--- src/rtl/cpu_fetch_pkg.sv ---
// cpu_fetch_pkg: shared fetch-stage defaults and state encoding.
package cpu_fetch_pkg;
  localparam int          DEF_ADDR_W   = 32;
  localparam logic [31:0] DEF_RESET_PC = 32'd0;
  localparam int          INST_W       = 32;
  typedef enum logic {RUN, HALT} fetch_state_t;
endpackage

--- src/rtl/inst_fetch_unit.sv ---
// inst_fetch_unit: drives a sync-read instruction memory and presents a valid/ready stream with redirects and range faults.
module inst_fetch_unit
  import cpu_fetch_pkg::*;
#(
  parameter int                ADDR_W    = DEF_ADDR_W,
  parameter int                MEM_DEPTH = 21,
  parameter logic [ADDR_W-1:0] RESET_PC  = ADDR_W'(DEF_RESET_PC),
  parameter int                CNT_W     = 16
) (
  input  logic              clk,
  input  logic              rst_n,
  output logic [ADDR_W-1:0] imem_addr,
  input  logic [INST_W-1:0] imem_rdata,
  input  logic              redirect_valid,
  input  logic [ADDR_W-1:0] redirect_pc,
  input  logic              inst_ready,
  output logic              inst_valid,
  output logic [INST_W-1:0] inst_word,
  output logic [ADDR_W-1:0] inst_pc,
  output logic              fault,
  output logic [CNT_W-1:0]  fetch_count
);
  localparam logic [ADDR_W-1:0] DEPTH = ADDR_W'(MEM_DEPTH);
  fetch_state_t      state_q, state_d;
  logic [ADDR_W-1:0] pc_q, pc_d, req_pc_q, req_pc_d;
  logic              req_v_q, req_v_d, fault_q, fault_d, stall;
  logic [CNT_W-1:0]  cnt_q, cnt_d;
  always_ff @(posedge clk or negedge rst_n) begin
    if (!rst_n) begin
      state_q  <= RUN;
      pc_q     <= RESET_PC;
      req_pc_q <= '0;
      req_v_q  <= 1'b0;
      fault_q  <= 1'b0;
      cnt_q    <= '0;
    end else begin
      state_q  <= state_d;
      pc_q     <= pc_d;
      req_pc_q <= req_pc_d;
      req_v_q  <= req_v_d;
      fault_q  <= fault_d;
      cnt_q    <= cnt_d;
    end
  end
  always_comb begin
    state_d  = state_q;
    pc_d     = pc_q;
    req_pc_d = req_pc_q;
    req_v_d  = req_v_q;
    fault_d  = fault_q;
    cnt_d    = (inst_valid && inst_ready && cnt_q != '1) ? cnt_q + 1'b1 : cnt_q;
    if (redirect_valid) begin
      if (redirect_pc < DEPTH) begin
        state_d  = RUN;
        fault_d  = 1'b0;
        req_pc_d = redirect_pc;
        req_v_d  = 1'b1;
        pc_d     = redirect_pc + 1'b1;
      end else begin
        state_d = HALT;
        fault_d = 1'b1;
        req_v_d = 1'b0;
      end
    end else if (state_q == RUN && !stall) begin
      if (pc_q < DEPTH) begin
        req_pc_d = pc_q;
        req_v_d  = 1'b1;
        pc_d     = pc_q + 1'b1;
      end else begin
        state_d = HALT;
        fault_d = 1'b1;
        req_v_d = 1'b0;
      end
    end
  end
  // A stall re-reads the held address so the memory keeps driving the same word.
  always_comb begin
    inst_valid  = req_v_q && state_q == RUN && !redirect_valid;
    stall       = inst_valid && !inst_ready;
    imem_addr   = !rst_n ? RESET_PC : redirect_valid ? redirect_pc : stall ? req_pc_q : pc_q;
    inst_word   = imem_rdata;
    inst_pc     = req_pc_q;
    fault       = fault_q;
    fetch_count = cnt_q;
  end
endmodule

--- config.mk ---
export PLATFORM = ihp-sg13g2
export DESIGN_NAME = inst_fetch_unit
export DESIGN_NICKNAME = d
export VERILOG_FILES = /design/src/rtl/cpu_fetch_pkg.sv /design/src/rtl/inst_fetch_unit.sv
export SDC_FILE = /design/constraint.sdc
export NUM_CORES = 1
export LEC_CHECK = 0
export BUFFER_PORTS_ARGS = -buffer_cell sg13g2_buf_2
export CAP_MARGIN = 20
export CORE_MARGIN = 20
export CORE_UTILIZATION = 46
export DETAILED_ROUTE_END_ITERATION = 8
export GPL_TIMING_DRIVEN = 0
export PLACE_DENSITY = 0.84
export SLEW_MARGIN = 5
export SYNTH_ARGS = -nofsm -noshare
export SYNTH_HDL_FRONTEND = slang
export SYNTH_SLANG_ARGS = --single-unit
--- constraint.sdc ---
create_clock -name clk -period 1.4 [get_ports clk]
set_clock_uncertainty 0.15 [all_clocks]
set_input_delay 0.14 -clock clk [delete_from_list [all_inputs] [get_ports clk]]
set_output_delay 0.14 -clock clk [all_outputs]
set_load 0.01 [all_outputs]
--- ihp-sg13g2_excerpts/config.mk ---
# Excerpt of ihp-sg13g2/config.mk
# A value set with ?= is a default, which the design's own settings replace.
export DONT_USE_CELLS += \
sg13g2_lgcp_1 \
sg13g2_sighold \
sg13g2_slgcp_1 \
sg13g2_dfrbp_2
export CORE_MARGIN ?= 17.5
export PLACE_DENSITY ?= 0.65
export MIN_ROUTING_LAYER    ?= Metal2
export MAX_ROUTING_LAYER    ?= Metal5
--- ihp-sg13g2_excerpts/tech.lef ---
# Excerpt of ihp-sg13g2/lef/sg13g2_tech.lef
LAYER Metal1
  TYPE ROUTING ;
  DIRECTION HORIZONTAL ;
  PITCH 0.42 ;
  WIDTH 0.16 ;
END Metal1
LAYER Metal2
  TYPE ROUTING ;
  DIRECTION VERTICAL ;
  PITCH 0.48 ;
  WIDTH 0.20 ;
END Metal2
LAYER Metal3
  TYPE ROUTING ;
  DIRECTION HORIZONTAL ;
  PITCH 0.42 ;
  WIDTH 0.20 ;
END Metal3
LAYER Metal4
  TYPE ROUTING ;
  DIRECTION VERTICAL ;
  PITCH 0.48 ;
  WIDTH 0.20 ;
END Metal4
LAYER Metal5
  TYPE ROUTING ;
  DIRECTION HORIZONTAL ;
  PITCH 0.42 ;
  WIDTH 0.20 ;
END Metal5
# Excerpt of ihp-sg13g2/lef/sg13g2_stdcell.lef
SITE CoreSite
  CLASS CORE ;
  SIZE 0.48 BY 3.78 ;
END CoreSite
--- ihp-sg13g2_excerpts/setRC.tcl ---
# Excerpt of ihp-sg13g2/setRC.tcl
# kohm/um and pF/um, for estimates until the routed wires are extracted.
set_layer_rc -layer Metal2 -resistance 2.53519E-03 -capacitance 1.69121E-04
set_layer_rc -layer Metal3 -resistance 1.54329E-03 -capacitance 1.82832E-04
set_layer_rc -layer Metal4 -resistance 6.31424E-04 -capacitance 1.66454E-04
set_layer_rc -layer Metal5 -resistance 6.84051E-04 -capacitance 8.57431E-05
set_wire_rc -signal -resistance 2.07259E-03 -capacitance 1.73072E-04
set_wire_rc -clock -resistance 2.48603E-03 -capacitance 1.44812E-04
--- ihp-sg13g2_excerpts/cells.lib ---
/* Parts of the Liberty data used for synthesis and timing (excerpt, values as in the source). It
   holds, for a selection of cell families, the type with the most total area after synthesis (run
   1). It also covers part of the worst setup path after layout (run 1). Some of that path's arcs
   have their delay table, with only the index points near the path's slews and loads. Further
   tables are examples, with their first few index points only. Other cells, attributes and tables
   are omitted. */
/* ihp-sg13g2/lib/sg13g2_stdcell_typ_1p20V_25C.lib */
library (sg13g2_stdcell_typ_1p20V_25C) {
  delay_model : table_lookup;
  capacitive_load_unit (1,pf);
  leakage_power_unit : "1pW";
  time_unit : "1ns";
  voltage_unit : "1V";
  nom_temperature : 25;
  nom_voltage : 1.2;
  operating_conditions (sg13g2_stdcell_typ_1p20V_25C) {
    process : 1;
    temperature : 25;
    voltage : 1.2;
  }
  power_lut_template (POWER_7x7ds1) {
    variable_1 : input_transition_time;
    variable_2 : total_output_net_capacitance;
  }
  lu_table_template (TIMING_DELAY_7x7ds1) {
    variable_1 : input_net_transition;
    variable_2 : total_output_net_capacitance;
  }
  power_lut_template (passive_POWER_7x1ds1) {
    variable_1 : input_transition_time;
  }
  cell (sg13g2_a21oi_1) {
    area : 9.072;
    cell_leakage_power : 114.477;
    pin (Y) {
      direction : "output";
      function : "!((A1*A2)+B1)";
    }
    pin (A1) {
      direction : "input";
      capacitance : 0.00301392;
    }
    pin (A2) {
      direction : "input";
      capacitance : 0.00304949;
    }
    pin (B1) {
      direction : "input";
      capacitance : 0.00287829;
    }
  }
  cell (sg13g2_a21oi_2) {
    area : 14.5152;
    pin (Y) {
      direction : "output";
      function : "!((A1*A2)+B1)";
      timing () {
        related_pin : "A1";
        timing_sense : negative_unate;
        timing_type : combinational;
        cell_rise (TIMING_DELAY_7x7ds1) {
          index_1 ("0.0186, 0.0966");
          index_2 ("0.001, 0.0468");
          values ( \
            "0.0426892, 0.17852", \
            "0.0672979, 0.210893" \
          );
        }
      }
    }
    pin (A1) {
      direction : "input";
      capacitance : 0.00581304;
    }
    pin (A2) {
      direction : "input";
      capacitance : 0.00608028;
    }
    pin (B1) {
      direction : "input";
      capacitance : 0.00564011;
    }
  }
  cell (sg13g2_and2_1) {
    area : 9.072;
    cell_leakage_power : 137.61;
    pin (X) {
      direction : "output";
      function : "(A*B)";
      internal_power () {
        related_pin : "B";
        rise_power (POWER_7x7ds1) {
          index_1 ("0.0186, 0.0966");
          index_2 ("0.001, 0.0234, 0.039");
          values ( \
            "0.00794628, 0.00835555, 0.00835794", \
            "0.00769558, 0.00806195, 0.00815991" \
          );
        }
      }
    }
    pin (A) {
      direction : "input";
      capacitance : 0.00254256;
    }
    pin (B) {
      direction : "input";
      capacitance : 0.00253612;
    }
  }
  cell (sg13g2_buf_1) {
    area : 7.2576;
    cell_leakage_power : 110.317;
    pin (X) {
      direction : "output";
      function : "A";
    }
    pin (A) {
      direction : "input";
      capacitance : 0.00226339;
    }
  }
  cell (sg13g2_buf_16) {
    area : 45.36;
    pin (X) {
      direction : "output";
      function : "A";
      timing () {
        related_pin : "A";
        timing_sense : positive_unate;
        timing_type : combinational;
        cell_rise (TIMING_DELAY_7x7ds1) {
          index_1 ("0.0186, 0.0966");
          index_2 ("0.001, 0.3744");
          values ( \
            "0.0559696, 0.129942", \
            "0.09361, 0.168776" \
          );
        }
      }
    }
    pin (A) {
      direction : "input";
      capacitance : 0.0170499;
    }
  }
  cell (sg13g2_dfrbpq_1) {
    area : 48.9888;
    cell_leakage_power : 510.516;
    pin (Q) {
      direction : "output";
      function : "IQ";
    }
    pin (CLK) {
      direction : "input";
      capacitance : 0.00276968;
      internal_power () {
        rise_power (passive_POWER_7x1ds1) {
          index_1 ("0.0186, 0.0966, 0.174");
          values ( \
            "0.0110468, 0.0106605, 0.0106869" \
          );
        }
      }
    }
    pin (D) {
      direction : "input";
      capacitance : 0.00141962;
    }
    pin (RESET_B) {
      direction : "input";
      capacitance : 0.00508666;
    }
    ff (IQ,IQN) {
      clear : "RESET_B'";
      clocked_on : "CLK";
      next_state : "D";
    }
  }
  cell (sg13g2_dfrbpq_2) {
    area : 50.8032;
    pin (Q) {
      direction : "output";
      function : "IQ";
      timing () {
        related_pin : "CLK";
        timing_sense : non_unate;
        timing_type : rising_edge;
        cell_fall (TIMING_DELAY_7x7ds1) {
          index_1 ("0.0186, 0.0966, 0.174");
          index_2 ("0.001, 0.0468");
          values ( \
            "0.166796, 0.229169", \
            "0.204373, 0.266674", \
            "0.229688, 0.291984" \
          );
        }
      }
    }
    pin (CLK) {
      direction : "input";
      capacitance : 0.00277906;
    }
    pin (D) {
      direction : "input";
      capacitance : 0.00142328;
    }
    pin (RESET_B) {
      direction : "input";
      capacitance : 0.00513072;
    }
    ff (IQ,IQN) {
      clear : "RESET_B'";
      clocked_on : "CLK";
      next_state : "D";
    }
  }
  cell (sg13g2_nor2_2) {
    area : 10.8864;
    pin (Y) {
      direction : "output";
      function : "!(A+B)";
      timing () {
        related_pin : "A";
        timing_sense : negative_unate;
        timing_type : combinational;
        cell_fall (TIMING_DELAY_7x7ds1) {
          index_1 ("0.0186, 0.0966, 0.174");
          index_2 ("0.001, 0.0234, 0.039");
          values ( \
            "0.0236448, 0.0508169, 0.0683908", \
            "0.0488899, 0.091966, 0.11369", \
            "0.0630889, 0.119788, 0.147083" \
          );
        }
      }
    }
    pin (A) {
      direction : "input";
      capacitance : 0.00580332;
    }
    pin (B) {
      direction : "input";
      capacitance : 0.00560432;
    }
  }
  cell (sg13g2_o21ai_1) {
    area : 9.072;
    cell_leakage_power : 126.64;
    pin (Y) {
      direction : "output";
      function : "!((A1+A2)*B1)";
      timing () {
        related_pin : "A2";
        timing_sense : negative_unate;
        timing_type : combinational;
        cell_fall (TIMING_DELAY_7x7ds1) {
          index_1 ("0.0186, 0.0966, 0.174");
          index_2 ("0.001, 0.0234");
          values ( \
            "0.0393224, 0.133673", \
            "0.0625656, 0.168741", \
            "0.0752713, 0.197652" \
          );
        }
      }
    }
    pin (A1) {
      direction : "input";
      capacitance : 0.00337155;
    }
    pin (A2) {
      direction : "input";
      capacitance : 0.0033406;
    }
    pin (B1) {
      direction : "input";
      capacitance : 0.00320963;
    }
  }
}
Word-level counts from Yosys, hierarchy flattened
Cells that the tools add are included.

storage, ports and cells
  bits in registers = 82
  input bits = 68
  logic and storage cells = 46

operators by class
  add/sub/neg operators = 3
  $lt $le $gt $ge = 2
  equality and inequality tests = 3
  multiplexer cells = 19
  bitwise operators = 1
  reduce and logical (&&, ||, !) cells = 13

operator list
  operator                 number
  $mux W32                 11
  $add A32 B1 Y32 const B  2
  $lt A32 B5 Y1 const B    2
  $add A16 B1 Y16 const B  1
  $ne A16 B16 Y1 const B   1
  $mux W1                  8
  $logic_and A1 B1 Y1      6
  $reduce_bool A2 Y1       2
  $logic_not A1 Y1         3
  $reduce_and A3 Y1        1
  $ne A2 B1 Y1 const B     1
  $ne A2 B2 Y1 const B     1
  $reduce_and A2 Y1        1
  $not A1 Y1               1

Longest topological paths before layout
Gate-level depths: netlist (run 1).

  word-level depth = 8
  depth in mapped cells = 9
  depth with buffers taken out = 6

Worst setup path after synthesis (run 1)
No wires, ideal clock.

  path type = reg-to-reg
  from = reg cnt_q[6] (netlist: fetch_count[6])
  to = reg cnt_q[9] (netlist: fetch_count[9])
  setup time = 0.128 ns
  data arrival time = 1.089 ns
  required time = 1.122 ns
  setup slack = 0.033 ns
  stages on the path, launching flop included = 7
  path buffers = 1
  period minus slack after synthesis = 1.367 ns
  cell sequence = dfrbpq_1 -> nand4_1 -> or4_1 -> o21ai_1 -> buf_4 -> nor3_1 -> xor2_1

on the way
  longest elaborated chain between the ends = 2

ends and longest elaborated chain
  item                                                     RTL line               text
  from (decl)                                              inst_fetch_unit.sv:27  logic [CNT_W-1:0] cnt_q, cnt_d;
  from (signal assigned)                                   inst_fetch_unit.sv:42  cnt_q <= cnt_d;
  branches (longest 2 deep; another with $add A16 B1 Y16)  --

Parallel ways; which one is timed is not known.
A chain may end at the register's enable or synchronous reset.

Cells and area after synthesis (run 1), for the excerpt's cell types
cells by type
  cell type         number  area (µm²)
  dfrbpq_1          82      4,017.1
  and2_1            105     952.6
  buf_1             48      348.4
  o21ai_1           34      308.4
  a21oi_1           29      263.1
  nor2_2            1       10.9
  other types (22)  182     1,785.3
  total             481     7,685.7

Cell delays on the worst setup path of the routed design (run 1)
Extracted parasitics: loads include the wires, and delays are computed at the effective capacitance, not at the whole load.

start of the path
  path type = reg-to-reg
  launch clock arrival = 0.3422 ns

arc by arc
  cell type  pins      edge in and out  input wire delay (ns)  input transition (ns)  fanout  output load (pF)  cell delay (ns)
  dfrbpq_2   CLK -> Q  rise -> fall     0.0000                 0.0399                 2       0.0139            0.1945
  nor4_2     B -> Y    fall -> rise     0.0002                 0.0344                 1       0.0060            0.1418
  buf_2      A -> X    rise -> rise     0.0000                 0.1120                 2       0.0288            0.1411
  buf_16     A -> X    rise -> rise     0.0010                 0.0699                 7       0.0888            0.0977
  buf_1      A -> X    rise -> rise     0.0020                 0.0367                 1       0.0098            0.0833
  buf_8      A -> X    rise -> rise     0.0001                 0.0488                 1       0.0131            0.0753
  buf_8      A -> X    rise -> rise     0.0002                 0.0214                 2       0.0143            0.0624
  nor2_2     A -> Y    rise -> fall     0.0001                 0.0206                 1       0.0073            0.0320
  a21oi_2    A1 -> Y   fall -> rise     0.0000                 0.0474                 2       0.0163            0.0981
  buf_8      A -> X    rise -> rise     0.0002                 0.0964                 4       0.0448            0.1108
  buf_8      A -> X    rise -> rise     0.0005                 0.0373                 2       0.0374            0.0788
  o21ai_1    A2 -> Y   rise -> fall     0.0007                 0.0316                 1       0.0128            0.0939
  a221oi_1   B2 -> Y   fall -> rise     0.0002                 0.0925                 1       0.0069            0.1874

at the end point
  data arrival time = 1.7447 ns
  required time = 1.4349 ns
  setup slack = -0.3099 ns

==> impl_metrics.yaml, run 1 <==
floorplanning:
  die-area_mm2: 0.0286
  core.rowCount: 33
  core_mm2: 0.0160
  die_w_um: 169
  fp.dieH_um: 169
  start_util: 0.479
  taps: 0
  ios: 182
worst_setup_path:
  regToRegSetupSlack_ps: -310
  critPathMaxStageDelay_ps: 190
  worstReg2RegStart: "fault"
  critPathCaptureType: "flop"
  worstPathCellList: "nor4_2 > buf_2 > buf_16 > buf_1 > buf_8 > buf_8 > nor2_2 > a21oi_2 > buf_8 > buf_8 > o21ai_1 > a221oi_1"
  r2r-end: "pc_q[1]"
  critical_path.slowest_cell: "dfrbpq_2"
  cpMostUsedCell: "buf_8"
  r2r_cells: 12
  startpoint_type: "flop"
  cp-startpoint: "fault"
  worstPathArrival_ps: 1740
  crit_type: "reg2reg"
  path_max_fanout: 7
  crit_required_ps: 1430
timing:
  setup_violations: 108
  max_slew_margin: 0.864
  fmax_ghz: 0.585
  period_needed_ps: 1710
  worst_slew_pin_slew_ps: 341
  hold_viol: 0
  setup_ws_ps: -310
  worst_hold_slack_ps: 26.9
  rsz0062_at_grt: "true"
  min_period_over_period: 1.22
  maxSlewViolCount: 0
  drv_fanout: 1
grt:
  grt_max_degree: 17
  use_metal2: 0.280
  grt_util_metal3: 0.163
  track_usage: 0.110
  first_global_vias: 4353
  gr-usage-metal4: 0.00976
  antenna_found_initial: 0
  grt-ovfl-total: 0
  grt_pass1_wl_mm: 34.0
  grt-busiest-layer: "Metal2"
power:
  p_seq_frac: 0.532
  total_power_w: 0.00667
  pwr-share-clk: 0.237
  p_per_area_mw_per_mm2: 583
  internal_power_w: 0.00515
  switching_share: 0.227
  switchingPower_w: 0.00151
  peakVddDrop_mv: 13.1
  p_leak_nw: 404
  pwr-share-comb: 0.231
final_layout:
  fin_util: 0.713
  syn_to_final_growth_pct: 48.9
  nets: 796
  antenna-diode-count: 0
  layout-drive-gt1-share: 0.395
  fillers: 667
clock_tree:
  ctsRootBufferMaster: "buf_4"
  clk_latency_ps: 340
  cts.sinks: 82
  clkTransAtPathRegs_ps: 40
  cts_tree: "done"
  numCtsBuffers: 17
  clock_path_buffers: 2
  h-tree-depth: 4
logic_synthesis:
  synth_fp_nets: 549
  ys_ff_latch: 82
  synth_largest_area_cell: "dfrbpq_1"
  yosysMostFrequentCell: "and2_1"
  ys_top_cells_by_area: "dfrbpq_1 52%, and2_1 12%, buf_1 4.5%"
  synth_commonest_cells: "105 x and2_1, 82 x dfrbpq_1, 48 x buf_1"
  syn_inst: 481
  avgSynthCellArea_um2: 16.0
  synth_cell_types: 28
  yosysWarnings: 1
  synth-seq-area-share: 0.523
  yosysTopAreaCellShare: 0.523
  synth_flop_cell: "dfrbpq_1"
  netlist_area_mm2: 0.00769
route:
  drc: 0
  totalWireLength_mm: 24.7
  route.vias.total: 4585
  drt_iter0_drc: 446
  via_per_inst: 6.20
  wl_per_cell_um: 33.3
  drt_pass1_iterations: 5
  antenna_left: 0
status:
  status: "finished, violations left"
  failed_checks: "fanout limit, setup timing"
placement:
  port_buffers: 149
  hpwlAfterDp_mm: 17.2
  routabilityCongestion: 0.636
hold_path:
  worst_hold_path_type: "in2async"
run:
  drv_cap: 0
## final cells by class
class / instances / area [µm²] / area share
timing repair buffer: 232 / 2790 / 0.244
multi-input combinational: 318 / 3340 / 0.292
sequential: 82 / 4050 / 0.354
inverter: 22 / 123 / 0.0108
buffer: 55 / 666 / 0.0582
clock buffer: 17 / 392 / 0.0342
clock inverter: 14 / 76.2 / 0.00666
## power by group through the flow
| stage | Combinational (W) | Sequential [W] | Clock [W] |
|---|---|---|---|
| 2_1_floorplan | 0.000498 | 0.00356 | 0 |
| 3_3_place_gp | 0.000881 | 0.00356 | 0 |
| 3_5_place_dp | 0.000966 | 0.00356 | 0 |
| 4_1_cts | 0.00146 | 0.00353 | 0.00157 |
| 5_1_grt | 0.00163 | 0.00356 | 0.00168 |
| 6_report | 0.00154 | 0.00355 | 0.00158 |
## sequential cells by signal (all words and copies together) (netlist names)
name,cells
req_v_q,1
pc_q,32
fetch_count,16
inst_pc,32
fault,1
## cell usage in the layout (no fill, tap or decap)
cell / synthesis / routed
or2_1: 3 / 3
o21ai_1: 34 / 34
dfrbpq_2: 0 / 18
nor3_2: 0 / 7
nand2_2: 0 / 22
xor2_1: 7 / 7
buf_2: 7 / 155
nor4_1: 16 / 7
or4_1: 1 / 1
nor2_1: 15 / 9
nand3_1: 5 / 5
buf_8: 0 / 45
nor2_2: 1 / 7
inv_1: 21 / 34
nor4_2: 2 / 11
nand3b_1: 1 / 1
inv_2: 1 / 2
buf_1: 48 / 78
buf_16: 0 / 14
nand4_1: 6 / 6
a21oi_1: 29 / 26
buf_4: 4 / 8
nand2_1: 36 / 14
mux2_1: 6 / 6
nand2b_1: 5 / 5
dlygate4sd3_1: 0 / 4
dfrbpq_1: 82 / 64
xnor2_1: 12 / 12
a21oi_2: 0 / 3
a22oi_1: 3 / 3
nor3_1: 14 / 7
and2_1: 105 / 105
a21o_1: 2 / 2
a221oi_1: 7 / 7
nor2b_1: 8 / 8
## through the flow
step                worst slack [ps]  std cells  TNS (ps)  cell area (µm²)
floorplan                       32.8        481         0             7690
global placement                -509        630    -28870             9040
detailed placement              -732        670    -44570             9330
CTS                             -238        733     -9060            11000
global route                    -370        740    -30560            11400
finish                          -310        740    -24100            11400
## cell families (layout without fill, tap and decap cells)
family	after synthesis	count (layout)	share of synthesized area
AND/OR/NAND/NOR	218	218	0.255
buffers and inverters	81	340	0.0770
XOR/XNOR	19	19	0.0359
multiplexers	6	6	0.0142
AO/OA/AOI/OAI	75	75	0.0951
flip-flops	82	82	0.523
## what timing repair did
item | CTS | global route
setup buffers | 31 | 16
resized for setup | 134 | 63
setup endpoints to repair | 113 | 108
hold buffers | 4 | 0
pin swaps | 19 | 22
endpoints found under the hold margin | 3 | 0
## how the worst max path moves through the flow
stage	endpoint	slack [ps]	cells after the start
2_1_floorplan	fetch_count[9]	30	6
3_3_place_gp	imem_addr[27]	-510	4
3_5_place_dp	imem_addr[17]	-730	12
4_1_cts	imem_addr[21]	-240	9
5_1_grt	imem_addr[21]	-370	10
6_report	pc_q[1]	-310	12
## routing by layer
layer   vias to the layer above  wire [µm]
Metal2                     2145      11800
Metal4                        6       2280
Metal3                      292      10600
Metal1                     2142          -
Metal5                        -         32
## critical path, delay by kind of cell, from the launching register on
family,cells,cell delay [ps]
flip-flops,1,190
buffers and inverters,7,650
AO/OA/AOI/OAI,3,380
AND/OR/NAND/NOR,2,170
No activity file was read; power rests on OpenSTA's default activity.
==> inputs of run 2 (changes only) <==
--- a/config.mk
+++ b/config.mk
@@ -11,7 +11,7 @@
 export CORE_UTILIZATION = 46
 export DETAILED_ROUTE_END_ITERATION = 8
 export GPL_TIMING_DRIVEN = 0
-export PLACE_DENSITY = 0.84
+export PLACE_DENSITY = 0.83
 export SLEW_MARGIN = 5
 export SYNTH_ARGS = -nofsm -noshare
 export SYNTH_HDL_FRONTEND = slang
==> impl_metrics.yaml, run 2 (synthesized netlist as in run 1, its figures left out) <==
timing:
  setup_violations: 104
  worst_slew_pin_slew_ps: 332
  max_slew_margin: 0.868
  min_period_over_period: 1.21
  setup_ws_ps: -300
  hold_viol: 0
  drv_fanout: 1
  rsz0062_at_grt: "true"
  maxSlewViolCount: 0
  fmax_ghz: 0.588
  period_needed_ps: 1700
route:
  route.vias.total: 4552
  drc: 0
  wl_per_cell_um: 33.4
  antenna_left: 0
  totalWireLength_mm: 24.9
  drt_iter0_drc: 377
  drt_pass1_iterations: 4
  via_per_inst: 6.09
clock_tree:
  ctsRootBufferMaster: "buf_4"
  cts_tree: "done"
  clock_path_buffers: 2
  clk_latency_ps: 340
  h-tree-depth: 4
  numCtsBuffers: 17
  cts.sinks: 82
  clkTransAtPathRegs_ps: 40
worst_setup_path:
  critPathMaxStageDelay_ps: 190
  crit_required_ps: 1110
  r2r_cells: 9
  r2r-end: "pc_q[1]"
  cpMostUsedCell: "buf_16"
  regToRegSetupSlack_ps: -220
  worstPathCellList: "nor4_2 > buf_2 > buf_16 > buf_16 > buf_16 > nor3_1 > a221oi_1 > nor2b_1 > buf_2"
  crit_type: "reg2out"
  path_max_fanout: 8
  startpoint_type: "flop"
  critical_path.slowest_cell: "dfrbpq_2"
  worstReg2RegStart: "pc_q[6]"
  critPathCaptureType: "output pin"
  worstPathArrival_ps: 1410
power:
  p_leak_nw: 394
  peakVddDrop_mv: 6.51
  p_per_area_mw_per_mm2: 583
floorplanning:
  taps: 0
  fp.dieH_um: 169
  core.rowCount: 33
  die_w_um: 169
  core_mm2: 0.0160
  start_util: 0.479
  ios: 182
  die-area_mm2: 0.0286
hold_path:
  min_path_cells: 5
  hp-start: "redirect_pc[3]"
  worst_hold_path_type: "in2reg"
  hold-path-endpoint: "pc_q[4]"
final_layout:
  fin_util: 0.731
  antenna-diode-count: 0
  final_cell_mix: "161 x buf_2, 105 x and2_1, 81 x buf_1"
  nets: 803
  syn_to_final_growth_pct: 52.6
  layout-drive-gt1-share: 0.394
  fin_cells: 747
  final_common_cell: "buf_2"
grt:
  grt_pass1_wl_mm: 33.5
  first_global_vias: 4355
  use_metal2: 0.271
  antenna_found_initial: 0
  track_usage: 0.108
  grt-ovfl-total: 0
  grt-busiest-layer: "Metal2"
  grt_util_metal3: 0.166
  grt_max_degree: 17
  gr-usage-metal4: 0.00880
status:
  failed_checks: "fanout limit, setup timing"
  status: "finished, violations left"
placement:
  port_buffers: 149
  place_inst: 672
  hpwlAfterDp_mm: 17.0
  routabilityCongestion: 0.615
run:
  drv_cap: 0
[run 2: changes by cell type in the layout (fill, tap and decap cells not counted), sizes merged]
cell,before,now
buf,300,307
[run 2: worst max path at each step]
stage,depth (start not counted),to,from
global route,9,imem_addr[26],fault
global placement,4,imem_addr[26],rst_n
floorplan,6,fetch_count[9],fetch_count[6]
finish,9,imem_addr[26],fault
CTS,9,imem_addr[31],fault
detailed placement,12,imem_addr[23],redirect_valid
[run 2: metrics by stage]
stage	area, µm²	hold WS, ps	setup WS, ps	setup TNS [ps]	total power, W
2_1_floorplan	7690	87.0	32.8	0	0.00406
3_3_place_gp	9040	123	-496	-28940	0.00443
3_5_place_dp	9340	128	-742	-49560	0.00453
4_1_cts	11100	4.10	-204	-6440	0.00650
5_1_grt	11700	26.6	-384	-22310	0.00705
6_report	11700	20.2	-300	-16500	0.00684
[run 2: final cells by class]
type | instances | area (µm²)
multi-input combinational | 318 | 3360
fill | 653 | 4310
clock buffer | 17 | 392
clock inverter | 14 | 76.2
sequential | 82 | 4050
buffer | 56 | 820
inverter | 22 | 123
timing repair buffer | 238 | 2920
[run 2: timing repair]
action,CTS,global route
hold buffers,4,0
endpoints found under the setup margin,113,110
resized for setup,156,55
setup buffers,22,22
pin swaps,24,21
endpoints found under the hold margin,3,0
[run 2: where the power goes]
| part | internal (W) | switching (W) |
|---|---|---|
| clock network | 0.000893 | 0.000681 |
| logic | 0.000983 | 0.000722 |
| registers | 0.00342 | 0.000140 |
[run 2: layer usage]
metal / share of wire / routed length, µm / vias up
Metal1: - / - / 2149
Metal2: 0.47 / 11700 / 2132
Metal3: 0.45 / 11100 / 271
Metal4: 0.086 / 2140 / 0
Metal5: 0 / 0 / -
[run 2: worst max-delay path, delay by kind of cell, from the launching register on]
family | cells | cell delay [ps]
buf+inv | 5 | 490
simple gates | 3 | 250
flops | 1 | 190
compound gates | 1 | 130
==> inputs of run 3 (changes only) <==
--- a/config.mk
+++ b/config.mk
@@ -5,13 +5,14 @@
 export SDC_FILE = /design/constraint.sdc
 export NUM_CORES = 1
 export LEC_CHECK = 0
-export BUFFER_PORTS_ARGS = -buffer_cell sg13g2_buf_2
 export CAP_MARGIN = 20
 export CORE_MARGIN = 20
-export CORE_UTILIZATION = 46
+export CORE_UTILIZATION = 55
 export DETAILED_ROUTE_END_ITERATION = 8
+export DONT_BUFFER_PORTS = 1
 export GPL_TIMING_DRIVEN = 0
-export PLACE_DENSITY = 0.83
+export HOLD_SLACK_MARGIN = 0.12
+export PLACE_DENSITY = 0.77
 export SLEW_MARGIN = 5
 export SYNTH_ARGS = -nofsm -noshare
 export SYNTH_HDL_FRONTEND = slang
==> constraint.sdc (replaced) <==
create_clock -name clk -period 1.75 [get_ports clk]
set_clock_uncertainty 0.15 [all_clocks]
set_input_delay 0.175 -clock clk [delete_from_list [all_inputs] [get_ports clk]]
set_output_delay 0.175 -clock clk [all_outputs]
set_load 0.01 [all_outputs]
==> impl_metrics.yaml, run 3 (synthesized netlist as in run 1, its figures left out) <==
timing:
  maxSlewViolCount: 0
  rsz0062_at_grt: "false"
  min_period_over_period: 0.948
  max_slew_margin: 0.878
  setup_violations: 0
  hold_viol: 0
  drv_fanout: 2
  fmax_ghz: 0.603
  period_needed_ps: 1660
  worst_slew_pin_slew_ps: 305
final_layout:
  layout-drive-gt1-share: 0.126
  stdcell_area_mm2: 0.00889
  final_cell_mix: "101 x and2_1, 81 x dfrbpq_1, 57 x buf_1"
  final_common_cell: "and2_1"
  syn_to_final_growth_pct: 15.7
  fillers: 628
  nets: 613
  antenna-diode-count: 0
clock_tree:
  clock_path_buffers: 2
  cts.sinks: 82
  numCtsBuffers: 17
  cts_tree: "done"
  clkTransAtPathRegs_ps: 40
  h-tree-depth: 4
  clk_latency_ps: 340
  ctsRootBufferMaster: "buf_4"
power:
  peakVddDrop_mv: 5.89
  p_leak_nw: 339
  p_per_area_mw_per_mm2: 532
  total_power_w: 0.00473
run:
  drv_cap: 0
worst_setup_path:
  worstPathArrival_ps: 1730
  critical_path.slowest_cell: "dlygate4sd3_1"
  crit_required_ps: 1820
  regToRegSetupSlack_ps: 110
  critPathCaptureType: "flop"
  crit_type: "in2reg"
  worstPathCellList: "dlygate4sd3_1 > nor4_1 > nand2_1 > nor4_1 > a21oi_1 > buf_4 > buf_2 > buf_2 > buf_1 > a21o_1"
  startpoint_type: "input pin"
  critPathMaxStageDelay_ps: 370
  path_buf_inv: 5
  cp_top_family: "buffers and inverters"
  path_max_fanout: 8
route:
  totalWireLength_mm: 18.8
  antenna_left: 0
  drt_iter0_drc: 176
  wl_per_cell_um: 33.8
  route.vias.total: 3449
  drt_pass1_iterations: 4
  via_per_inst: 6.19
  drc: 0
grt:
  grt_max_degree: 88
  grt_pass1_wl_mm: 26.9
  first_global_vias: 3431
  track_usage: 0.0992
  antenna_found_initial: 0
  grt-ovfl-total: 0
floorplanning:
  core.rowCount: 30
  start_util: 0.576
  die-area_mm2: 0.0250
  core_mm2: 0.0133
  die_w_um: 158
  fp.dieH_um: 158
  taps: 0
  ios: 182
placement:
  hpwlAfterDp_mm: 15.0
  routabilityCongestion: 0.585
  dpl_cell_area_mm2: 0.00788
  port_buffers: 0
hold_path:
  worst_hold_path_type: "in2reg"
status:
  failed_checks: "fanout limit"
  status: "finished, violations left"
-- run 3: cell types whose count changed in the layout (fill, tap and decap cells not counted), moves of 15 or more --
cell / change
buf_2: -144
nand2_2: -22
nand2_1: +22
dfrbpq_2: -15
dfrbpq_1: +15
buf_1: -24
buf_16: -24
-- run 3: worst paths after layout --
kind | start | end | depth (start not counted)
max in group asynchronous | rst_n | inst_pc[4] | 2
setup reg to reg | pc_q[21] | pc_q[0] | 9
min in group asynchronous | rst_n | inst_pc[19] | 2
hold / removal | inst_ready | fault | 5
setup / recovery | redirect_pc[26] | pc_q[0] | 10
hold reg to reg | pc_q[28] | pc_q[28] | 1
-- run 3: timing repair --
| action | 4_1_cts | 5_1_grt |
|---|---|---|
| gates resized for setup | 28 | 26 |
| endpoints found under the setup margin | 82 | 87 |
| cloned | 0 | 0 |
| pin swaps | 0 | 4 |
| hold buffers | 12 | 2 |
| setup buffers | 1 | 3 |
| endpoints found under the hold margin | 102 | 82 |
-- run 3: cell type report --
| class | count | area (µm²) | share of cell area |
|---|---|---|---|
| plain buffers | 59 | 512 | 0.0576 |
| clock buffers | 17 | 392 | 0.0441 |
| clock inverters | 14 | 76.2 | 0.00857 |
| inverters | 22 | 123 | 0.0139 |
| multi-input cells | 318 | 3160 | 0.355 |
| flip-flops and latches | 82 | 4020 | 0.452 |
| repair buffers | 45 | 610 | 0.0686 |
-- run 3: worst register-to-register path, stage by stage (launching register included) --
cell	delay, ps
dfrbpq_1	190
nor4_1	180
nand4_1	180
nor3_2	110
a21oi_1	90
buf_4	90
buf_2	110
buf_2	110
buf_1	170
a21o_1	150
-- run 3: per-stage QoR --
step	instances	setup slack, ps	setup TNS [ps]	utilization	hold slack (ps)
final	557	90.8	0	0.667	139
after global routing	557	7.58	0	0.667	142
after CTS	552	0.787	0	0.649	-196
after detailed placement	508	-344	-7940	0.591	128
after global placement	481	115	0	0.576	123
after floorplan	481	383	0	-	112
-- run 3: per-layer routing --
metal,share of wire,up-vias,GRT usage,wire (µm)
Metal5,0.00064,-,0,12
Metal4,0.023,4,0,428
Metal3,0.47,90,0.160,8940
Metal2,0.50,1588,0.247,9450
Metal1,-,1767,-,-
-- run 3: power breakdown --
| group | switching (W) | total, W | internal [W] |
|---|---|---|---|
| Clock | 0.000512 | 0.00123 | 0.000714 |
| Combinational | 0.000355 | 0.000642 | 0.000288 |
| Sequential | 0.000133 | 0.00286 | 0.00273 |
